[src/rtl/mul_8bit_seq_pkg.sv]
// Shared arithmetic definitions for the sequential multiplier slice.
package mul_8bit_seq_pkg;

  typedef enum logic [1:0] {
    IDLE = 2'd0,
    RUN  = 2'd1,
    DONE = 2'd2
  } state_t;

  localparam int MUL_STEPS = 8;

endpackage

[src/rtl/full_adder_8bit.sv]
// 8-bit combinational adder with carry-in and carry-out; the multiplier's only arithmetic resource.
module full_adder_8bit (
  input  logic [7:0] a,
  input  logic [7:0] b,
  input  logic       cin,
  output logic [7:0] sum,
  output logic       cout
);

  // Nine-bit add so the carry-out falls out of the top bit.
  always_comb begin
    {cout, sum} = {1'b0, a} + {1'b0, b} + {8'd0, cin};
  end

endmodule

[src/rtl/mul_8bit_seq.sv]
// Unsigned 8x8 -> 16 shift-and-add multiplier, one add-shift step per cycle through a shared 8-bit adder.
module mul_8bit_seq
  import mul_8bit_seq_pkg::*;
(
  input  logic        clk,
  input  logic        rst,
  input  logic        start,
  input  logic [7:0]  a,
  input  logic [7:0]  b,
  output logic        ready,
  output logic        done,
  output logic [15:0] product
);

  state_t     state;
  logic [2:0] cnt;
  logic [7:0] mcand;
  logic [7:0] hi;
  logic [7:0] lo;

  logic [7:0] addend;
  logic [7:0] sum;
  logic       cout;

  // The multiplicand only contributes when the current multiplier bit (lo[0]) is set.
  always_comb begin
    addend = lo[0] ? mcand : 8'd0;
  end

  full_adder_8bit u_adder (
    .a    (hi),
    .b    (addend),
    .cin  (1'b0),
    .sum  (sum),
    .cout (cout)
  );

  // Control FSM and accumulator; ready/done are registered alongside the state they describe.
  always_ff @(posedge clk) begin
    if (rst) begin
      state <= IDLE;
      cnt   <= 3'd0;
      mcand <= 8'd0;
      hi    <= 8'd0;
      lo    <= 8'd0;
      ready <= 1'b1;
      done  <= 1'b0;
    end else begin
      case (state)
        IDLE, DONE: begin
          done <= 1'b0;
          if (start) begin
            mcand <= a;
            lo    <= b;
            hi    <= 8'd0;
            cnt   <= 3'd0;
            state <= RUN;
            ready <= 1'b0;
          end else begin
            state <= IDLE;
            ready <= 1'b1;
          end
        end
        RUN: begin
          {hi, lo} <= {cout, sum, lo[7:1]};
          cnt      <= cnt + 3'd1;
          if (cnt == 3'(MUL_STEPS - 1)) begin
            state <= DONE;
            ready <= 1'b1;
            done  <= 1'b1;
          end else begin
            ready <= 1'b0;
            done  <= 1'b0;
          end
        end
        default: begin
          state <= IDLE;
          ready <= 1'b1;
          done  <= 1'b0;
        end
      endcase
    end
  end

  // The accumulator itself is the product; it only moves during RUN or on an accepted start.
  always_comb begin
    product = {hi, lo};
  end

endmodule

[config.mk]
export PLATFORM = ihp-sg13g2
export DESIGN_NAME = mul_8bit_seq
export DESIGN_NICKNAME = d
export VERILOG_FILES = /design/src/rtl/mul_8bit_seq_pkg.sv /design/src/rtl/full_adder_8bit.sv /design/src/rtl/mul_8bit_seq.sv
export SDC_FILE = /design/constraint.sdc
export NUM_CORES = 1
export LEC_CHECK = 0
export ABC_AREA = 1
export ABC_CLOCK_PERIOD_IN_PS = 1500
export BUFFER_PORTS_ARGS = -buffer_cell sg13g2_buf_2
export CORE_ASPECT_RATIO = 0.9
export CORE_MARGIN = 30
export CORE_UTILIZATION = 49
export DETAILED_ROUTE_END_ITERATION = 10
export GPL_ROUTABILITY_DRIVEN = 0
export PLACE_DENSITY = 0.74
export SYNTH_ARGS = -nofsm -noshare
export SYNTH_HDL_FRONTEND = slang
export SYNTH_SLANG_ARGS = --single-unit
[constraint.sdc]
create_clock -name clk -period 1.5 [get_ports clk]
set_clock_uncertainty 0.1 [all_clocks]
set_input_delay 0.15 -clock clk [delete_from_list [all_inputs] [get_ports clk]]
set_output_delay 0.15 -clock clk [all_outputs]
set_load 0.05 [all_outputs]
# ---- Word-level counts from Yosys, hierarchy flattened
# Index checks and enable logic that the tools add are counted.
dict set report totals {
  word_cells 34
  register_bits 31
  input_bits 19
  out_inout_bits 18
}
dict set report op_classes {
  mux 13
  n_reduce_logical 6
  n_eq_ne 5
  n_addsub 2
  bitwise_logic 1
}
# operator count
set op_table {}
lappend op_table {{case mux 8 bit (2 select lines)} 2}
lappend op_table {{two-way mux 8 bit} 3}
lappend op_table {{adder 8 x 8 -> 9 bit} 1}
lappend op_table {{case mux 3 bit (2 select lines)} 1}
lappend op_table {{!= test 2 bit, second input constant} 2}
lappend op_table {{case mux 2 bit (2 select lines)} 1}
lappend op_table {{AND reduction 2 bit} 2}
lappend op_table {{OR reduction 2 bit} 2}
lappend op_table {{adder 3 x 1 -> 3 bit, second input constant} 1}
lappend op_table {{equality test 3 bit, second input constant} 1}
lappend op_table {{two-way mux 1 bit} 3}
lappend op_table {{two-way mux 3 bit} 1}
lappend op_table {{equality test 2 x 1 -> 1 bit, second input constant} 1}
lappend op_table {{equality test 2 bit, second input constant} 1}
lappend op_table {{zero test 2 bit} 1}
lappend op_table {{two-way mux 2 bit} 1}
lappend op_table {{case mux 1 bit (2 select lines)} 1}
lappend op_table {{nonzero test 2 bit} 1}
lappend op_table {{NOT 1 bit} 1}

# ---- Depth between registers and ports, before layout
# Gate-level depths: netlist (run 1).
dict set report depth {
  ltp_word 4
  depth_mapped 15
  mapped_depth_nobuf 15
}

# ---- Cells and area by module
# Synthesis (run 1) repeated with hierarchy kept, for this count alone.
dict set report hier_totals {
  hier_cells 241
  hier_area_um2 3325.8
}
# module area_per_inst_um2 cells_each n_inst seq_area_each_um2
set by_module_without_submodules {}
lappend by_module_without_submodules {mul_8bit_seq 2756.1 181 1 1518.7}
lappend by_module_without_submodules {full_adder_8bit 569.7 60 1 0.0}

# ---- Worst setup path before layout (run 1)
# No wires, ideal clock.
dict set report synth_path {
  path_kind {register to register}
  startpoint {reg lo[0]}
  endpoint {reg hi[6]}
  arrival_time_ps 1363
  n_path_buf 0
  path_stages_with_launch 16
  setup_ps 126
  required_time_ps 1274
  path_slack_ps -89
  synth_period_minus_slack_ps 1589
  path_cell_list {dfrbpq_1 nand3_1 o21ai_1 nand2_1 nand2_2 nand2_2 nand2_2 nand2_2 nand2_2 nand2_2 nand2_2 nand2_2 nand2_1 nand2_1 nand3_1 a21oi_1}
}
dict set report synth_between {
  elab_chain_len 3
}
# element line
set synth_lines {}
lappend synth_lines {{start: declaration} mul_8bit_seq.sv:19} ;# logic [7:0] lo;
lappend synth_lines {{start signal: assignment} mul_8bit_seq.sv:65} ;# {hi, lo} <= {cout, sum, lo[7:1]};
lappend synth_lines {{two-way mux 8 bit} mul_8bit_seq.sv:27} ;# addend = lo[0] ? mcand : 8'd0;
lappend synth_lines {{adder 8 x 8 -> 9 bit} full_adder_8bit.sv:12} ;# {cout, sum} = {1'b0, a} + {1'b0, b} + {8'd0, cin};
lappend synth_lines {{case mux 8 bit (2 select lines)} mul_8bit_seq.sv:49} ;# case (state)
lappend synth_lines {{end signal: assignment} mul_8bit_seq.sv:65}
lappend synth_lines {{end: declaration} mul_8bit_seq.sv:18} ;# logic [7:0] hi;
# Every way passes these cells.
# A chain may end at the register's enable or synchronous reset.

# ---- Final worst setup path (run 1)
# Same ends and word-level chain as after synthesis.

==> metrics.md, run 1 <==
| Metric | Value |
|---|---|
| Slowest stage delay, CP | `220 ps` |
| Worst-path fanout max | `7` |
| Synth Warn # | `1` |
| WL final | `approximately 6.0 mm` |
| Congestion Overflow GR | `0` |
| Largest net degree at the start of global routing | `9` |
| Leak pwr | `between 100 and 150 nW` |
| Final hold violation count | `0` |
| Cell accounting for the most synthesized area | `dfrbpq_1` |
| Final Max Tran Viols | `0` |
| Die area | `approximately 19000 sq um` |
| Final setup TNS | `0 ps` |
| First-pass GRT wire length | `8.834 mm` |
| DPL Wire Length | `between 4 and 5 mm` |
| Fin util | `0.6468` |
| Final #Nets | `302` |
| CTS Hold Bufs | `0` |
| Setup violators final | `0` |
| Drt wl/cell | `around 21 microns` |
| R2r endpoint | `hi[6]` |
| Hold Path Class | `in -> reg` |
| Number of global-route vias before repair | `1369` |
| Final Critical Period | `about 1400 ps` |
| Via count | `1452` |
| Clock Tree Buf Depth | `2` |
| Synth top cells by count | `a21oi_1 (33), dfrbpq_1 (31), o21ai_1 (26), nor2_1 (20), inv_1 (17)` |
| Arr. time, crit path | `1420 ps` |
| RSZ-0062 raised after global routing | `yes` |
| Mapped cell area | `approximately 2800 sq um` |
| ANT nets after route | `0` |
| Share of layout cells above drive strength 1 | `0.2125` |
| Initial Util | `0.4962` |
| Most common cell in the netlist | `a21oi_1` |
| Total Power | `about 0.0019 W` |
| Sequential cell area fraction in the yosys report | `0.5348` |
| Worst-Margin Slew | `about 180 ps` |
| Worst path depth | `16` |
| Post-Syn Instances | `roughly 190` |
| Port Buffers | `36` |
| Synth area leaders | `dfrbpq_1 (53%), a21oi_1 (11%), o21ai_1 (8.3%), nor2_1 (5.1%), nand2_1 (3.8%)` |
| TritonRoute pass-1 iters | `4` |
| Delay-heaviest family, CP | `simple AND/OR/NAND/NOR gates` |
| Tapcells | `0` |
| Rows | `19` |
| CP dominant cell by count | `nand2_2` |
| Slew headroom | `0.9271` |
| Die Span Y | `132.2 microns` |
| Floorplan core area | `5723 sq um` |
| Die Wd | `between 100 and 150 microns` |
| R2R setup slack | `80 ps` |
| CTS tree | `done` |
| Max-Cap Viols | `0` |
| CTS Sinks | `31` |
| Root buf cell | `buf_4` |
| Most used DFF post-synth | `dfrbpq_1` |
| Gr usage total | `0.04405` |
| Vias per cell | `roughly 5` |
| Final period util | `0.9459` |
| Initial antenna violation count | `0` |
| WS Path Type | `reg -> reg` |
| FILL cells | `between 300 and 400` |
| Avg Inst Size Synth | `roughly 15 sq um` |
| Worst EP required | `1500 ps` |
| Synth cell types | `17` |
| Crit path capture | `hi[6]` |
| Final worst-path setup slack | `between 80 and 90 ps` |
| Clock Pin Slew Worst Setup and Hold Paths | `approximately 40 ps` |
| Critical Path Start | `lo[0]` |
| CP Buf/Inv Count | `1` |
| Pwr dens | `roughly 500 nW/um^2` |
| Flops & latches, synth | `31` |
| Htree depth | `3` |
| Critical R2R Launch | `lo[0]` |
| Run status | `complete, no violations` |
| Clk Latency, worst-skew pair | `220 ps` |
| Top cell type's share of synthesized area | `0.5348` |
| DR iter-0 viols | `just under 80` |
| CTS Buf Count | `9` |
| Startpoint Class | `register` |
| CP endpoint kind | `register` |
| Synth-to-Final Area Change | `30.35%` |
| Post-Place Setup Slack | `approximately 11 ps` |
| Io pins | `37` |
| Fmax | `approximately 0.70 GHz` |
| Critical-path cell list | `buf_1 > nand3_1 > nor2b_2 > nand2_2 > nand2_2 > nand2_2 > nand2_2 > nand2_2 > nand2_2 > nand2_2 > nand2_2 > nand2_2 > nand2_2 > nand2_1 > nand3_1 > a21oi_1` |
| Drt drc | `0` |
| Number of diodes | `0` |
| Worst-case reg-to-reg path depth | `16` |
| Worst path slowest cell | `dfrbpq_2` |
| Worst IR Drop VDD | `about 0.004 V` |
| Max-fanout violation count | `0` |
## logic make-up (layout without fill, tap and decap cells)
logic type,count (synthesis),in the layout,synth area share
other,1,31,0.002556
buffers and inverters,24,92,0.05112
AOI/OAI and AO/OA,60,60,0.1930
and+or+nand+nor,72,72,0.2134
xor gates and xnor gates,1,1,0.005112
DFF,31,31,0.5348
## cell type report
| type | count | area [sq um] | share of cell area |
|---|---|---|---|
| sequential | 31 | 1522 | 0.4113 |
| multi-input combinational | 133 | 1185 | 0.3201 |
| timing repair buffer | 60 | 504.4 | 0.1363 |
| tie | 31 | 225.0 | 0.06078 |
| clock buffer | 14 | 166.9 | 0.04510 |
| inverter | 17 | 92.53 | 0.02500 |
| clock inverter | 1 | 5.443 | 0.001471 |
## what timing repair did
action | CTS | global route
setup endpoints to repair | 1 | 3
resized for setup | 1 | 5
setup buffers | 0 | 10
pin swaps | 0 | 6
## layout by cell type, fill, tap and decap left out, drive strengths merged
cell	netlist	layout
nand3	9	9
a21o	1	1
nor3	11	11
a21oi	33	33
xnor2	1	1
buf	7	74
nor2	20	20
nor4	1	1
tiehi	1	31
nand2b	1	1
nor2b	7	7
inv	17	18
dfrbpq	31	31
nand2	23	23
o21ai	26	26
## layer usage
metal,wire length [microns],GRT usage,part of all wire
Metal4,100,0,0.017
Metal2,3314,0.1155,0.56
Metal5,0,0,0
Metal3,2538,0.06629,0.43
## registers in the layout (all words and copies together), names as in the netlist
signal,cells
hi,8
mcand,8
done,1
ready,1
cnt,3
state,2
lo,8
## report_power, final
group	switching, W	internal, W	total [W]
registers	0.0000233	0.00117	0.00120
clock network	0.000206	0.000258	0.000465
logic	0.000136	0.0000620	0.000198
total	0.000366	0.00149	0.00186
## metrics by stage
step,hold slack [ps],cell area (sq um),std cells
2_1_floorplan,108.7,3061,219
3_3_place_gp,182.9,3436,262
3_5_place_dp,189.3,3436,262
4_1_cts,0.8118,3612,277
5_1_grt,0.5167,3701,287
6_report,7.088,3701,287
## worst min path at each step
stage	slack, ps	cells after the start	to	from
global route	0.5	2	hi[6]	rst
global placement	180	2	mcand[7]	mcand[7]
detailed placement	190	2	mcand[7]	mcand[7]
finish	7	2	hi[5]	rst
CTS	0.8	2	hi[6]	rst
floorplan	110	1	done	rst
Power figures use the tool's default switching activity.
==> run 2: changes to the inputs <==
PLACE_DENSITY = 0.78   (was 0.74)
==> run 2 against run 1 <==
Against the previous run:
- clock-buffer cell count grew 1
- first-iteration DRC count shrank 1.3%
- non-clock buffer count shrank 3
- utilization shrank 0.32 points
- sequential power is essentially flat
- critical path type unchanged
- largest power group unchanged
- highest routed layer is now Metal5
==> metrics.md, run 2 (same netlist as run 1, synthesis figures left out) <==
| Metric | Value |
|---|---|
| Synth-to-Final Area Change | `29.71%` |
| FILL cells | `326 (+1.6%)` |
| Share of layout cells above drive strength 1 | `0.2140 (+0.001492)` |
| Final setup TNS | `0 ps (unchanged)` |
| Gr usage total | `0.04588 (+0.001829)` |
| Vias per cell | `5.211 (+3.0%)` |
| Final Max Tran Viols | `0 (unchanged)` |
| Floorplan core area | `5723 sq um (unchanged)` |
| Pwr dens | `507.0 nW/um^2 (+0.88%)` |
| Worst-Margin Slew | `248.4 ps (+65.54 ps)` |
| WL final | `6.071 mm (+2.0%)` |
| Final worst-path setup slack | `63.04 ps (-18.06 ps)` |
| Fmax | `0.6959 GHz (-1.3%)` |
| Die area | `18540 sq um (unchanged)` |
| Max-Cap Viols | `0 (unchanged)` |
| First-pass GRT wire length | `9.252 mm (+4.7%)` |
| Final #Nets | `299 (-0.99%)` |
| WS Path Type | `reg -> reg` |
| Final Critical Period | `1437 ps (+18.06 ps)` |
| CTS Buf Count | `9 (unchanged)` |
| ANT nets after route | `0 (unchanged)` |
| CTS Sinks | `31 (unchanged)` |
| Dpl cell area | `3438 sq um (about the same)` |
| Root buf cell | `buf_4` |
| CTS Hold Bufs | `0 (unchanged)` |
| Clk Latency, worst-skew pair | `220 ps (about the same)` |
| Post-Place Setup Slack | `24.15 ps (+13.53 ps)` |
| RSZ-0062 raised after global routing | `yes` |
| Commonest non-fill, non-tap cell in the layout | `buf_2` |
| Placed insts | `262 (unchanged)` |
| Number of global-route vias before repair | `1479 (+8.0%)` |
| Worst IR Drop VDD | `0.003249 V (-21%)` |
| Rows | `19 (unchanged)` |
| Setup violators final | `0 (unchanged)` |
| Number of diodes | `0 (unchanged)` |
| Worst EP required | `1490 ps (about the same)` |
| Startpoint Class | `register` |
| Port Buffers | `36 (unchanged)` |
| Largest regs | `hi (8), lo (8), mcand (8)` |
| Multi-input logic area | `1179 sq um (-0.46%)` |
| Clock Pin Slew Worst Setup and Hold Paths | `40 ps (about the same)` |
| Final period util | `0.9580 (+0.01204)` |
| Hold Path Class | `in -> reg` |
| Non-Filler Instances | `285 (-0.70%)` |
| Congestion Overflow GR | `0 (unchanged)` |
| Arr. time, crit path | `1430 ps (about the same)` |
| Via count | `1485 (+2.3%)` |
| Drt wl/cell | `21.30 microns (+2.7%)` |
| Largest net degree at the start of global routing | `9 (unchanged)` |
| TritonRoute pass-1 iters | `4 (unchanged)` |
| Sequential cell area | `1524 sq um (+0.12%)` |
| Tapcells | `0 (unchanged)` |
| CTS tree | `done` |
| Die Wd | `140.2 microns (unchanged)` |
| Max-fanout violation count | `0 (unchanged)` |
| DR iter-0 viols | `76 (-1.3%)` |
| Final hold violation count | `0 (unchanged)` |
| Drt drc | `0 (unchanged)` |
| Initial Util | `0.4962 (unchanged)` |
| Htree depth | `3 (unchanged)` |
| Io pins | `37 (unchanged)` |
| Slew headroom | `0.9009 (-0.02614)` |
| Leak pwr | `140.3 nW (-0.74%)` |
| Cell area after layout | `3683 sq um (-0.49%)` |
| Run status | `complete, no violations` |
| Most frequent cells in the layout | `buf_2 (38), a21oi_1 (33), tiehi (31), dfrbpq_1 (28), o21ai_1 (26)` |
| DPL Wire Length | `4.691 mm (-0.42%)` |
| Die Span Y | `132.2 microns (unchanged)` |
| CP endpoint kind | `register` |
| Initial antenna violation count | `0 (unchanged)` |
| Total Power | `0.001867 W (+0.39%)` |
| Clock Tree Buf Depth | `2 (unchanged)` |
| Worst-path fanout max | `7 (unchanged)` |
-- run 2: cell types whose count changed in the layout (fill, tap and decap cells not counted), sizes merged --
cell | before | now
buf | 74 | 72
-- run 2: worst max-delay path, cell delays in order, from the launching register on --
cell,delay [ps]
dfrbpq_2,220
buf_1,130
nand3_1,110
nor2b_1,120
nand2_2,50
nand2_2,50
nand2_2,40
nand2_2,70
nand2_2,50
nand2_2,70
nand2_2,50
nand2_2,60
nand2_2,40
nand3_1,80
a21oi_1,80
-- run 2: cell type report --
cell class              instances  area share
flip-flops and latches         31      0.4138
multi-input cells             133      0.3202
repair buffers                 57      0.1310
tie cells                      31     0.06108
clock buffers                  15     0.04729
inverters                      17     0.02512
clock inverters                 1    0.001478
-- run 2: repair_timing --
| action | CTS | global route |
|---|---|---|
| setup endpoints to repair | 1 | 3 |
| pin swaps | 0 | 7 |
| gates resized for setup | 1 | 4 |
| setup buffers | 0 | 7 |
-- run 2: layer usage --
layer	GRT usage	share of wire	wire length, microns
Metal3	0.06819	0.42	2524
Metal5	0	0.0040	24
Metal2	0.1214	0.54	3306
Metal4	0	0.035	215
-- run 2: through the flow --
stage            util  hold slack, ps
6_report       0.6436           13.11
2_1_floorplan       -           108.7
3_5_place_dp   0.6008           184.2
3_3_place_gp   0.6008           178.2
5_1_grt        0.6436           2.982
4_1_cts        0.6325           4.715
-- run 2: where the power goes --
| group | total [W] | internal [W] | switching [W] |
|---|---|---|---|
| clock | 0.000472 | 0.000266 | 0.000206 |
| combinational | 0.000198 | 0.0000613 | 0.000137 |
| sequential | 0.00120 | 0.00117 | 0.0000228 |
-- run 2: worst paths after layout --
path	startpoint	endpoint	slack, ps	cells past startpoint
setup / recovery	lo[0]	hi[6]	60	14
hold / removal	rst	hi[3]	10	2
setup reg to reg	lo[0]	hi[6]	60	14
hold reg to reg	mcand[7]	mcand[7]	190	2
==> run 3: changes to the inputs <==
ABC_AREA = not set   (was 1)
CORE_UTILIZATION = 50   (was 49)
==> run 3 against run 2 <==
Against the previous run:
- combinational power increased by 9%
- via count grew 11%
- sequential cell count unchanged
- synthesized area up 12%
- cell count grew 5.3%
- maximum frequency is 7.2% higher
- clock power is 11% lower
- setup slack better by 97 ps
- clock-buffer cell count down 6
- synthesized cell count is 12% higher
- global-route usage is 0.43 points higher
- non-clock buffer count up 2
==> metrics.md, run 3 <==
| Metric | Value |
|---|---|
| Floorplan core area | `5998 sq um (+4.8%)` |
| Root buf cell | `buf_4` |
| CP dominant cell by count | `o21ai_1` |
| First-pass GRT wire length | `10.52 mm (+14%)` |
| Placed insts | `282 (+7.6%)` |
| Clock Pin Slew Worst Setup and Hold Paths | `40 ps (about the same)` |
| CTS Buf Count | `9 (unchanged)` |
| RSZ-0062 raised after global routing | `no` |
| Non-Filler Instances | `300 (+5.3%)` |
| DPL Wire Length | `5.111 mm (+9.0%)` |
| Congestion Overflow GR | `0 (unchanged)` |
| Slew headroom | `0.8984 (-0.002507)` |
| CTS Sinks | `31 (unchanged)` |
| Hold Path Class | `in -> reg` |
| Synth-to-Final Area Change | `25.54%` |
| Grt peak-use layer | `Metal2` |
| Final setup TNS | `0 ps (unchanged)` |
| Arr. time, crit path | `1340 ps (-90 ps)` |
| CTS tree | `done` |
| Initial Util | `0.5281 (+0.03194)` |
| Io pins | `37 (unchanged)` |
| Setup violators final | `0 (unchanged)` |
| WL final | `6.682 mm (+10%)` |
| Post-CTS Setup Inserts | `0 (unchanged)` |
| Largest net degree at the start of global routing | `9 (unchanged)` |
| Flops & latches, synth | `31 (unchanged)` |
| Dpl cell area | `3710 sq um (+7.9%)` |
| CP endpoint kind | `register` |
| Leak pwr | `140.6 nW (+0.28%)` |
| Die area | `19500 sq um (+5.2%)` |
| Avg Inst Size Synth | `15.01 sq um (about the same)` |
| Largest regs | `hi (8), lo (8), mcand (8)` |
| Cell accounting for the most synthesized area | `dfrbpq_1` |
| Commonest non-fill, non-tap cell in the layout | `buf_2` |
| Synth cell types | `28 (+11)` |
| Initial antenna violation count | `0 (unchanged)` |
| Number of global-route vias before repair | `1684 (+14%)` |
| CP Buf/Inv Count | `0 (-1)` |
| Vias per cell | `5.480 (+5.2%)` |
| Clk Latency, worst-skew pair | `230 ps (about the same)` |
| Final hold violation count | `0 (unchanged)` |
| Most used DFF post-synth | `dfrbpq_1` |
| Final Critical Period | `1340 ps (-96.81 ps)` |
| Post-Syn Instances | `211 (+12%)` |
| Grt Metal3 use | `0.07786 (+0.009674)` |
| Final #Nets | `320 (+7.0%)` |
| Port Buffers | `36 (unchanged)` |
| Rows | `19 (unchanged)` |
| Drt drc | `0 (unchanged)` |
| TritonRoute pass-1 iters | `4 (unchanged)` |
| Synth Warn # | `1 (unchanged)` |
| Top cell type's share of synthesized area | `0.4794 (-0.05542)` |
| Via count | `1644 (+11%)` |
| Run status | `complete, no violations` |
| DR iter-0 viols | `153 (+100%)` |
| ANT nets after route | `0 (unchanged)` |
| Final Max Tran Viols | `0 (unchanged)` |
| FILL cells | `327 (+0.31%)` |
| Startpoint Class | `register` |
| Number of diodes | `0 (unchanged)` |
| Synth area leaders | `dfrbpq_1 (48%), a21oi_1 (10%), nand2_1 (8.0%), o21ai_1 (5.4%), xnor2_1 (4.6%)` |
| Global Route Metal4 Usage | `0 (unchanged)` |
| WS Path Type | `reg -> reg` |
| Critical-path cell list | `a22oi_1 > o21ai_1 > nand2b_2 > a221oi_1 > xnor2_1 > o21ai_1` |
| Delay-heaviest family, CP | `compound AO/OA/AOI/OAI gates` |
| Clock Tree Buf Depth | `2 (unchanged)` |
| Worst-Margin Slew | `254.7 ps (+6.287 ps)` |
| Max-Cap Viols | `0 (unchanged)` |
| Slowest stage delay, CP | `230 ps (about the same)` |
| Worst path slowest cell | `dfrbpq_1` |
| Tapcells | `0 (unchanged)` |
| Metal2 usage | `0.1284 (+0.006999)` |
| Gr usage total | `0.05018 (+0.004298)` |
| Final period util | `0.8934 (-0.06454)` |
| Drt wl/cell | `22.27 microns (+4.6%)` |
| Die Wd | `143.9 microns (+2.6%)` |
| Max-fanout violation count | `0 (unchanged)` |
| Htree depth | `3 (unchanged)` |
| Fmax | `0.7462 GHz (+7.2%)` |
| Most frequent cells in the layout | `buf_2 (37), nand2_1 (35), a21oi_1 (35), dfrbpq_1 (31), tiehi (31)` |
| Die Span Y | `135.5 microns (+2.5%)` |
| Pwr dens | `458.2 nW/um^2 (-9.6%)` |
| Sequential cell area fraction in the yosys report | `0.4794 (-0.05542)` |
| Share of layout cells above drive strength 1 | `0.1633 (-0.05070)` |
| Worst-path fanout max | `5 (-2)` |
| Cell area after layout | `3977 sq um (+8.0%)` |
| Worst EP required | `1500 ps (about the same)` |
| Mapped cell area | `3168 sq um (+12%)` |
| Synth top cells by count | `a21oi_1 (35), nand2_1 (35), dfrbpq_1 (31), o21ai_1 (19), inv_1 (14)` |
| Worst IR Drop VDD | `0.005661 V (+74%)` |
run 3: cell type report:
class	instances	area (sq um)	area share
sequential	31	1519	0.3818
inverter	14	76.20	0.01916
clock buffer	9	130.6	0.03285
timing repair buffer	59	567.9	0.1428
multi-input combinational	155	1453	0.3654
clock inverter	1	5.443	0.001369
tie	31	225.0	0.05657
run 3: per-stage QoR:
stage                     utilization  power (W)  hold WS, ps  setup WS, ps
after detailed placement       0.6186   0.001401        197.1         202.6
after global routing           0.6630   0.001886        8.252         44.90
after global placement         0.6186   0.001397        193.1         249.5
after CTS                      0.6576   0.001824       0.5035         175.4
final                          0.6630   0.001822        9.271         159.8
after floorplan                     -   0.001337        155.8         122.7
run 3: worst min-delay path: stages:
cell and delay [ps]:
buf_2 60, nand2_1 40, a21oi_1 50
run 3: final timing paths:
check / startpoint / to / slack (ps) / cells after the start
hold reg to reg: lo[5] / lo[5] / 200 / 2
setup reg to reg: hi[0] / hi[6] / 160 / 6
hold / removal: a[6] / mcand[6] / 9 / 3
setup / recovery: hi[0] / hi[6] / 160 / 6
run 3: what timing repair did:
item | CTS | global route
hold buffers | 6 | 2
resized for setup | 0 | 0
hold endpoints to repair | 7 | 2
run 3: layer usage:
| layer | share of wire | routed length, microns |
|---|---|---|
| Metal2 | 0.54 | 3617 |
| Metal3 | 0.41 | 2751 |
| Metal4 | 0.047 | 312 |
| Metal5 | 0 | 0 |
run 3: kinds of logic (layout without fill, tap and decap cells):
group,count (synthesis),in the layout,synth area share
buffers and inverters,24,83,0.05957
muxes,1,1,0.005728
AOI/OAI and AO/OA,62,62,0.1861
xor gates and xnor gates,13,13,0.05957
DFF,31,31,0.4794
and+or+nand+nor,79,79,0.2073
other,1,31,0.002291
run 3: power by group:
group	total [W]	switching (W)	internal [W]
Clock	0.000421	0.000200	0.000221
Sequential	0.00119	0.0000209	0.00117
Combinational	0.000215	0.000139	0.0000759
